[src/rtl/downcount_pkg.sv]
//------------------------------------------------------------------------------
// downcount_pkg
// Shared state encoding and constants for the loadable down-count timer.
// Rev 1.0 - initial release
//------------------------------------------------------------------------------
`default_nettype none

package downcount_pkg;

  localparam int unsigned c_MAX_WIDTH = 16;

  localparam logic [1:0] c_ST_IDLE = 2'd0;
  localparam logic [1:0] c_ST_RUN  = 2'd1;
  localparam logic [1:0] c_ST_DONE = 2'd2;

  typedef enum logic [1:0] {
    IDLE = c_ST_IDLE,
    RUN  = c_ST_RUN,
    DONE = c_ST_DONE
  } state_t;

  // Wide enough for any legal WIDTH; users slice [WIDTH-1:0].
  localparam logic [c_MAX_WIDTH-1:0] c_ZERO = '0;

endpackage : downcount_pkg

`default_nettype wire

[src/rtl/downcount_timer.sv]
//------------------------------------------------------------------------------
// downcount_timer
// Loadable down-counter with start/stop/pause control, terminal-count pulse
// and optional auto-reload.
// Rev 1.0 - initial release
//------------------------------------------------------------------------------
`default_nettype none

module downcount_timer
  import downcount_pkg::*;
#(
  parameter int unsigned WIDTH = 4
) (
  input  logic             clk,
  input  logic             rst,
  input  logic             load,
  input  logic [WIDTH-1:0] data_in,
  input  logic             start,
  input  logic             stop,
  input  logic             pause,
  input  logic             auto_reload,
  output logic [WIDTH-1:0] count,
  output logic             busy,
  output logic             tc,
  output logic             done
);

  localparam logic [WIDTH-1:0] c_ZERO_W = c_ZERO[WIDTH-1:0];
  localparam logic [WIDTH-1:0] c_ONE_W  = {{(WIDTH-1){1'b0}}, 1'b1};

  state_t           r_state;
  logic [WIDTH-1:0] r_count;
  logic [WIDTH-1:0] r_reload;
  logic             r_tc;

  logic w_count_zero;
  assign w_count_zero = (r_count == c_ZERO_W);

  always_ff @(posedge clk) begin
    if (rst) begin
      r_count  <= c_ZERO_W;
      r_reload <= c_ZERO_W;
      r_state  <= IDLE;
      r_tc     <= 1'b0;
    end else if (load) begin
      r_count  <= data_in;
      r_reload <= data_in;
      r_state  <= IDLE;
      r_tc     <= 1'b0;
    end else if (stop) begin
      r_state  <= IDLE;
      r_tc     <= 1'b0;
    end else begin
      r_tc <= 1'b0;
      case (r_state)
        IDLE, DONE: begin
          // A zero count has nothing to time, so start is ignored.
          if (start && !w_count_zero) begin
            r_state <= RUN;
          end
        end
        RUN: begin
          if (!pause) begin
            if (r_count > c_ONE_W) begin
              r_count <= r_count - c_ONE_W;
            end else if (r_count == c_ONE_W) begin
              r_count <= c_ZERO_W;
              r_tc    <= 1'b1;
              if (!auto_reload) begin
                r_state <= DONE;
              end
            end else begin
              // Zero in RUN only follows a terminal count in periodic mode.
              r_count <= r_reload;
              if (r_reload == c_ZERO_W) begin
                r_state <= IDLE;
              end
            end
          end
        end
        default: r_state <= IDLE;
      endcase
    end
  end

  assign count = r_count;
  assign tc    = r_tc;
  assign busy  = (r_state == RUN);
  assign done  = (r_state == DONE);

endmodule : downcount_timer

`default_nettype wire

[config.mk]
export PLATFORM = ihp-sg13g2
export DESIGN_NAME = downcount_timer
export DESIGN_NICKNAME = d
export VERILOG_FILES = /design/src/rtl/downcount_pkg.sv /design/src/rtl/downcount_timer.sv
export SDC_FILE = /design/constraint.sdc
export NUM_CORES = 1
export LEC_CHECK = 0
export ABC_AREA = 0
export BUFFER_PORTS_ARGS = -buffer_cell sg13g2_buf_2
export CAP_MARGIN = 20
export CORE_AREA = 18 18 81 84
export CTS_CLUSTER_SIZE = 7
export DETAILED_ROUTE_END_ITERATION = 8
export DIE_AREA = 0 0 99 102
export PLACE_DENSITY = 0.58
export RECOVER_POWER = 25
export SKIP_CTS_REPAIR_TIMING = 1
export SYNTH_ARGS = -nofsm -noshare
export SYNTH_HDL_FRONTEND = slang
export SYNTH_SLANG_ARGS = --single-unit
[constraint.sdc]
create_clock -name clk -period 1.45 [get_ports clk]
set_clock_uncertainty 0.1 [all_clocks]
set_input_delay 0.435 -clock clk [delete_from_list [all_inputs] [get_ports clk]]
set_output_delay 0.435 -clock clk [all_outputs]
set_load 0.03 [all_outputs]
==> results of run 1 <==
## how the worst max path moves through the flow
| stage | end | slack [ps] | cells after the start |
|---|---|---|---|
| after global placement | count[0]$_SDFFE_PP0P_ | 140 | 5 |
| after CTS | busy | 170 | 3 |
| after global routing | busy | 120 | 3 |
| final | busy | 210 | 3 |
| after floorplan | r_state[1]$_SDFFE_PP0P_ | 260 | 6 |
| after detailed placement | count[0]$_SDFFE_PP0P_ | 150 | 5 |
## power by group through the flow
stage          Sequential [mW]  Combinational [mW]  Clock [mW]
3_5_place_dp             0.438              0.0694           0
3_3_place_gp             0.438              0.0689           0
4_1_cts                  0.430              0.0696       0.117
6_report                 0.431              0.0679       0.107
5_1_grt                  0.431              0.0786       0.129
2_1_floorplan            0.442              0.0404           0
## cell usage in the layout (no fill, tap or decap)
master,n
buf_2,17
dfrbpq_1,11
tiehi,11
nand2b_1,8
a21oi_1,8
buf_1,8
nor2_1,7
nor4_1,5
nand2_1,5
inv_1,4
nor3_1,4
nor2b_1,2
or2_1,2
nand3b_1,2
a22oi_1,2
o21ai_1,2
a21o_1,2
inv_2,1
or4_1,1
and2_1,1
nand4_1,1
nand3_1,1
or3_1,1
a221oi_1,1
and3_1,1
## per-layer routing
metal   track usage [%]  routed length, um  vias to the layer above
Metal1                -                  -                      328
Metal2             8.13               1130                      262
Metal3             6.17               1090                        6
Metal4                0                 31                        0
Metal5                0                  0                        -
## critical path, delay by kind of cell, from the launching register on
family / cells / cell delay [ps]
buf+inv: 2 / 210
flops: 1 / 200
simple gates: 1 / 130
## synthesized netlist by cell type, types with 2 or more instances
master and n:
dfrbpq_1 11, a21oi_1 8, nand2b_1 8, nor2_1 7
nand2_1 5, nor3_1 4, nor4_1 4, inv_1 3
a21o_1 2, a22oi_1 2, nand3b_1 2, nor2b_1 2
o21ai_1 2, or2_1 2
## flip-flops by register name (all words and copies together) (netlist names)
register / flops
count: 4
r_reload: 4
tc: 1
r_state: 2
## cell type report
cell class / count / area (um^2) / share of cell area [%]
timing repair buffer: 22 / 185 / 13.3
clock buffer: 3 / 27.2 / 1.95
inverter: 4 / 23.6 / 1.69
sequential: 11 / 539 / 38.7
tie: 11 / 79.8 / 5.73
multi-input combinational: 56 / 533 / 38.3
clock inverter: 1 / 5.44 / 0.391
## logic make-up (layout without fill, tap and decap cells)
family	count (synthesis)	after routing	synth area share, %
and+or+nand+nor	41	41	33.8
DFF	11	11	46.5
other	1	11	0.626
buffers and inverters	7	30	5.95
AOI/OAI and AO/OA	15	15	13.1
## metrics by stage
stage	hold slack [ps]	instance area, um^2	std cells	power, mW	worst slack (ps)
floorplan	186	1230	85	0.482	257
global placement	211	1380	104	0.507	145
detailed placement	210	1380	104	0.508	154
CTS	230	1410	108	0.617	171
global route	258	1390	108	0.638	121
finish	224	1390	108	0.605	211
==> impl_metrics.csv, run 1 <==
group,metric,value,unit
status,status,"completed",
grt,grt_max_degree,8,
die,chipWidth,99,um
detailed_routing,drt-total-wl,2.25,mm
grt,grt_overflow,0,
critical_path,path_class,"reg -> out",
sta,tightest_slew,209,ps
die,taps,0,
die,initial_utilization,28.9,%
sta,setup_violations,0,
pwr,p_clk_share,17.6,%
detailed_routing,first_pass_iters,4,
synthesis,synth_top_area_cell,"dfrbpq_1",
placement,post-dp-hpwl,1.88,mm
sta,drv_fanout,0,
cts,cts_num_sinks,11,
synthesis,yosysSeqAreaShare,46.5,%
grt,track_usage,3.54,%
die,core,4010,um^2
critical_path,start_kind,"register",
critical_path,r2r_start,"count[3]$_SDFFE_PP0P_",
detailed_routing,drt_iter0_drc,37,
final_layout,final_core_util,34.8,%
die,die_h,102,um
detailed_routing,drc,0,
cts,cts_buffers,3,
sta,finalHoldViolations,0,
grt,grt_pass1_wl,3.95,mm
sta,slew_violations,0,
pwr,peakVddDrop,2.62,mV
synthesis,ys_warn_count,1,
pwr,p_int,495,uW
cts,clk_latency,170,ps
critical_path,timing.rr.end,"r_state[1]$_SDFFE_PP0P_",
synthesis,syn_area_per_cell,15.5,um^2
final_layout,antennaDiodeCount,0,
cts,cts-root-buf,"buf_2",
grt,antenna_found_initial,0,
critical_path,cp.arrival,700,ps
synthesis,ys_types,27,
critical_path,required,920,ps
synthesis,synth_top_cell_area_share,46.5,%
synthesis,netlist_area,1160,um^2
detailed_routing,detail_route.wl_per_cell,20.8,um
final_layout,fin_nets,120,
detailed_routing,vias,596,
critical_path,max_stage_delay,200,ps
sta,finalCritPeriodShare,85.5,%
hold_path,hold_end,"count[3]$_SDFFE_PP0P_",
pwr,power_frac_seq,71.2,%
critical_path,worstRegToRegCells,4,
hold_path,hold_depth,2,
synthesis,synthTopCellsByArea,"dfrbpq_1, a21oi_1, nand2b_1",
cts,path_clk_slew,70,ps
critical_path,crit_path_cell_trace,"nand2b_1 -> inv_2 -> buf_2",
critical_path,reg2reg_setup_slack,320,ps
placement,port_buffers,17,
critical_path,critPathSlowestCell,"dfrbpq_1",
synthesis,syn-instance-count,75,
detailed_routing,vias_per_cell,5.52,
sta,rsz0062_at_grt,"no",
die,floorplan.die_area,10100,um^2
sta,slew-limit-headroom,91.7,%
synthesis,synth_seq_cells,11,
grt,grt_pass1_vias,673,
detailed_routing,ant_nets,0,
pwr,p_leak,164,nW
final_layout,nFillCells,286,
critical_path,critical_path.max_fanout,5,
critical_path,critPathCaptureType,"output port",
hold_path,hp-class,"reg -> reg",
critical_path,startpoint,"r_state[1]$_SDFFE_PP0P_",
die,rows,17,
sta,fin_setup_tns,0,ps
hold_path,min-delay-start,"r_reload[3]$_SDFFE_PP0P_",
pwr,power.switching,110,uW
cts,cts_tree,"done",
final_layout,drive_above_1_share,16.7,%
pwr,combPwrFrac,11.2,%
cts,htreeDepth,1,
synthesis,ys.flop_type,"dfrbpq_1",
sta,layout_min_cycle_time,1240,ps
job,cap_violations,0,
pwr,swShare,18.2,%
sta,fmax,807,MHz
pwr,power_density,434,nW/um^2
final_layout,syn2layout_area_growth,20.2,%
die,ios,18,
placement,gp_congestion,0.487,
cts,cts_buffer_depth,2,
Power figures use the tool's default switching activity.
==> inputs of run 2 (changes only) <==
==> constraint.sdc (replaced) <==
create_clock -name clk -period 1.45 [get_ports clk]
set_clock_uncertainty 0.1 [all_clocks]
set_input_delay 0 -clock clk [delete_from_list [all_inputs] [get_ports clk]]
set_output_delay 0 -clock clk [all_outputs]
set_load 0.03 [all_outputs]
==> run 2 against run 1 <==
Net effect: the run now ends with negative hold slack unresolved; register-to-register slack improved by 60 ps; die area stayed put; critical endpoint is now r_state[1]$_SDFFE_PP0P_; fmax is 16% higher; sequential cell count unchanged; sequential power is essentially flat; largest cell class is now multi-input gates; combinational power grew 24%.
==> impl_metrics.csv, run 2 (synthesis gave the netlist of run 1 again) <==
group,metric,value,unit
critical_path,required,1410,ps
hold_path,min-delay-start,"load",
hold_path,hold_end,"r_reload[2]$_SDFFE_PP0P_",
sta,fin_hold_ws,-9.12,ps
status,status,"finished, violations left",
detailed_routing,drt_iter0_drc,63,
final_layout,final_core_util,38.9,%
sta,slew-limit-headroom,93.6,%
sta,fmax,937,MHz
detailed_routing,metal4_length,6,um
critical_path,cp_top_family,"simple AND/OR/NAND/NOR gates",
placement,post-dp-hpwl,1.78,mm
critical_path,cp.arrival,1020,ps
sta,layout_min_cycle_time,1070,ps
sta,slew_violations,0,
cts,cts_buffer_depth,2,
grt,track_usage,3.21,%
critical_path,path_class,"reg -> reg",
critical_path,critical_path.max_fanout,7,
critical_path,critPathSlowestCell,"dfrbpq_1",
grt,grt_overflow,0,
die,core,4010,um^2
critical_path,reg2reg_setup_slack,380,ps
cts,path_clk_slew,70,ps
final_layout,nFillCells,264,
critical_path,r2r_start,"count[3]$_SDFFE_PP0P_",
final_layout,antennaDiodeCount,0,
detailed_routing,detail_route.wl_per_cell,18.8,um
pwr,power_density,399,nW/um^2
placement,post-place-ws,399,ps
sta,drv_fanout,0,
grt,antenna_found_initial,0,
final_layout,final_cells,117,
detailed_routing,vias,645,
cts,htreeDepth,1,
detailed_routing,drt-total-wl,2.20,mm
sta,finalHoldViolations,1,
critical_path,timing.rr.end,"r_state[1]$_SDFFE_PP0P_",
cts,cts_num_sinks,11,
final_layout,seq_area,539,um^2
hold_path,hp-class,"in -> reg",
cts,cts-root-buf,"buf_2",
grt,grt_max_degree,8,
sta,setup_violations,0,
placement,placed_cell_area,1370,um^2
detailed_routing,wirelength_metal2,1.06,mm
sta,finalCritPeriodShare,73.6,%
die,taps,0,
pwr,power,623,uW
job,cap_violations,0,
critical_path,startpoint,"count[3]$_SDFFE_PP0P_",
final_layout,fin_nets,129,
final_layout,final_cell_mix,"buf_2, dfrbpq_1, tiehi",
grt,grt_pass1_wl,3.63,mm
status,failed_checks,"negative hold slack",
die,initial_utilization,28.9,%
pwr,peakVddDrop,3.17,mV
cts,cts_tree,"done",
final_layout,postLayoutCellArea,1560,um^2
sta,tightest_slew,162,ps
critical_path,crit_path_cell_trace,"or4_1 -> nor4_2 -> and2_1 -> a21o_1",
cts,clk_latency,170,ps
placement,port_buffers,17,
detailed_routing,ant_nets,0,
final_layout,multi_input_area,544,um^2
critical_path,worstRegToRegCells,4,
die,chipWidth,99,um
detailed_routing,first_pass_iters,4,
detailed_routing,wl_metal3,1.13,mm
final_layout,mostFrequentLayoutCell,"buf_2",
critical_path,start_kind,"register",
die,die_h,102,um
sta,rsz0062_at_grt,"no",
die,floorplan.die_area,10100,um^2
cts,cts_buffers,3,
detailed_routing,vias_per_cell,5.51,
final_layout,drive_above_1_share,15.4,%
critical_path,crit_buf_inv,0,
critical_path,critPathCaptureType,"register",
hold_path,hold_depth,3,
placement,gp_congestion,0.484,
pwr,p_leak,160,nW
placement,dp_cells,103,
final_layout,syn2layout_area_growth,34.4,%
die,rows,17,
detailed_routing,drc,0,
die,ios,18,
sta,fin_ws,383,ps
sta,fin_setup_tns,0,ps
grt,grt_pass1_vias,637,
critical_path,max_stage_delay,240,ps
-- run 2: changes by cell type in the layout (fill, tap and decap cells not counted), sizes merged --
cell / previous run / this run
dlygate4sd3: 0 / 10
buf: 25 / 24
-- run 2: area by class of cell --
type                            instances  area share (%)
Sequential cell                        11            34.6
Timing Repair Buffer                   31            21.8
Tie cell                               11            5.12
Clock inverter                          1           0.349
Inverter                                4            1.51
Clock buffer                            3            1.75
Multi-Input combinational cell         56            34.9
-- run 2: worst max path at each step --
stage	cells after the start	to	slack (ps)
5_1_grt	5	r_state[1]$_SDFFE_PP0P_	300
2_1_floorplan	4	r_state[1]$_SDFFE_PP0P_	390
3_5_place_dp	4	r_state[1]$_SDFFE_PP0P_	400
3_3_place_gp	4	r_state[1]$_SDFFE_PP0P_	440
4_1_cts	4	r_state[1]$_SDFFE_PP0P_	380
6_report	4	r_state[1]$_SDFFE_PP0P_	380
-- run 2: worst reg2reg max path, stage by stage (launching register included) --
cell and delay, ps:
dfrbpq_1 240, or4_1 240, nor4_2 160, and2_1 130
a21o_1 100
-- run 2: metal layers --
| metal | up-vias | GRT usage, % | part of all wire, % |
|---|---|---|---|
| Metal5 | - | 0 | 0 |
| Metal4 | 0 | 0 | 0.27 |
| Metal2 | 297 | 6.63 | 48 |
| Metal1 | 344 | - | - |
| Metal3 | 4 | 6.21 | 52 |
-- run 2: where the power goes --
group	internal [mW]	switching (mW)
Clock	0.0435	0.0646
Combinational	0.0437	0.0403
Sequential	0.422	0.00882
Total	0.509	0.114
==> inputs of run 3 (changes only) <==
clock period = 1 ns   (was 1.45 ns; I/O delays follow)
==> run 3 against run 2 <==
Net effect: the run ends with negative setup slack unresolved; non-clock buffer count rose by 11; first-iteration DRC count fell by 46%; cell count rose by 9.4%; sequential share of layout area fell by 1.9 points; clock power rose by 50%; largest cell class unchanged; cell area rose by 7.2%; routed wire length rose by 11%; worst hold slack improved by 14 ps; critical endpoint is now count[3]$_SDFFE_PP0P_.
==> impl_metrics.csv, run 3 (synthesis gave the netlist of run 1 again) <==
group,metric,value,unit
detailed_routing,detail_route.wl_per_cell,19.1,um
detailed_routing,first_pass_iters,4,
cts,cts_buffer_depth,2,
final_layout,drive_above_1_share,21.1,%
die,die_h,102,um
die,rows,17,
job,cap_violations,0,
sta,drv_fanout,0,
sta,fin_ws,-33.3,ps
sta,slew-limit-headroom,93.2,%
cts,cts_tree,"done",
critical_path,critical_path.max_fanout,3,
sta,rsz0062_at_grt,"yes",
status,status,"finished, violations left",
die,chipWidth,99,um
critical_path,start_kind,"register",
grt,grt_overflow,0,
pwr,power_density,551,nW/um^2
pwr,power.switching,173,uW
pwr,swShare,18.8,%
detailed_routing,drt-total-wl,2.45,mm
placement,placed_cell_area,1420,um^2
cts,htreeDepth,1,
cts,cts_num_sinks,11,
final_layout,antennaDiodeCount,0,
sta,layout_min_cycle_time,1030,ps
placement,gp_congestion,0.491,
grt,grt_pass1_wl,3.76,mm
pwr,peakVddDrop,5.51,mV
final_layout,syn2layout_area_growth,44.1,%
final_layout,mostFrequentLayoutCell,"buf_2",
final_layout,postLayoutCellArea,1670,um^2
critical_path,critPathCaptureType,"register",
grt,grt_pass1_vias,622,
cts,clk_latency,170,ps
pwr,combPwrFrac,14.7,%
status,failed_checks,"negative setup slack",
die,taps,0,
grt,antenna_found_initial,0,
grt,track_usage,3.36,%
detailed_routing,vias_per_cell,5.12,
die,initial_utilization,28.9,%
sta,finalHoldViolations,0,
detailed_routing,drc,0,
pwr,power,920,uW
cts,cts_buffers,3,
die,core,4010,um^2
die,floorplan.die_area,10100,um^2
detailed_routing,vias,655,
pwr,p_clk_share,17.6,%
sta,slew_violations,0,
die,ios,18,
critical_path,required,950,ps
sta,setup_violations,2,
sta,finalCritPeriodShare,103,%
detailed_routing,drt_iter0_drc,34,
critical_path,cp.arrival,980,ps
hold_path,hp-class,"in -> reg",
cts,path_clk_slew,70,ps
critical_path,path_class,"reg -> reg",
final_layout,fin_nets,140,
cts,cts-root-buf,"buf_2",
sta,tightest_slew,170,ps
sta,fin_hold_ws,5.11,ps
placement,post-dp-hpwl,1.87,mm
detailed_routing,ant_nets,0,
pwr,p_leak,150,nW
pwr,power_frac_seq,67.7,%
grt,grt_max_degree,9,
final_layout,final_cell_mix,"buf_2, buf_1, tiehi, dlygate4sd3_1, a21oi_1",
sta,fmax,968,MHz
placement,port_buffers,17,
pwr,p_int,748,uW
run 3: cell types whose count changed in the layout (fill, tap and decap cells not counted):
cell / delta
dfrbpq_2: +4
nand2b_2: +1
buf_1: +6
dfrbpq_1: -4
nand2b_1: -1
inv_2: -1
buf_2: +4
dlygate4sd3_1: +1
inv_4: +1
run 3: routing by layer:
metal | vias up | track usage [%] | wire length [um]
Metal1 | 368 | - | -
Metal2 | 281 | 7.80 | 1330
Metal3 | 6 | 5.80 | 1100
Metal4 | 0 | 0 | 18
Metal5 | - | 0 | 0
run 3: per-stage QoR:
stage          worst slack (ps)  utilization [%]  setup TNS, ps  std cells
2_1_floorplan             -2.57                -          -2.57         85
3_3_place_gp               24.7             35.4              0        109
3_5_place_dp              -7.61             35.4          -7.61        109
4_1_cts                   -31.3             36.2          -60.2        113
5_1_grt                   -73.3             41.7           -194        128
6_report                  -33.3             41.7          -51.3        128
run 3: path summary, 6_finish.rpt:
check,end,start,cells after the start,slack [ps]
setup reg to reg,count[3]$_SDFFE_PP0P_,count[3]$_SDFFE_PP0P_,5,-30
hold / removal,count[3]$_SDFFE_PP0P_,load,4,5
hold reg to reg,count[3]$_SDFFE_PP0P_,r_reload[3]$_SDFFE_PP0P_,2,230
setup / recovery,count[3]$_SDFFE_PP0P_,count[3]$_SDFFE_PP0P_,5,-30
run 3: critical path, stage by stage (launching register included):
cell	delay, ps
dfrbpq_2	200
or4_1	230
nor4_2	150
buf_1	100
nand3b_1	80
o21ai_1	40
run 3: power by group through the flow:
| stage | clock [mW] | sequential [mW] | combinational [mW] |
|---|---|---|---|
| after floorplan | 0 | 0.643 | 0.0586 |
| after global routing | 0.187 | 0.623 | 0.151 |
| after detailed placement | 0 | 0.634 | 0.107 |
| after CTS | 0.168 | 0.622 | 0.108 |
| final | 0.162 | 0.623 | 0.135 |
| after global placement | 0 | 0.634 | 0.107 |
run 3: area by class of cell:
class | count | area, um^2
fill | 280 | 2340
multi-input combinational | 56 | 550
sequential | 11 | 546
timing repair buffer | 42 | 435
tie | 11 | 79.8
clock buffer | 3 | 27.2
inverter | 4 | 27.2
clock inverter | 1 | 5.44
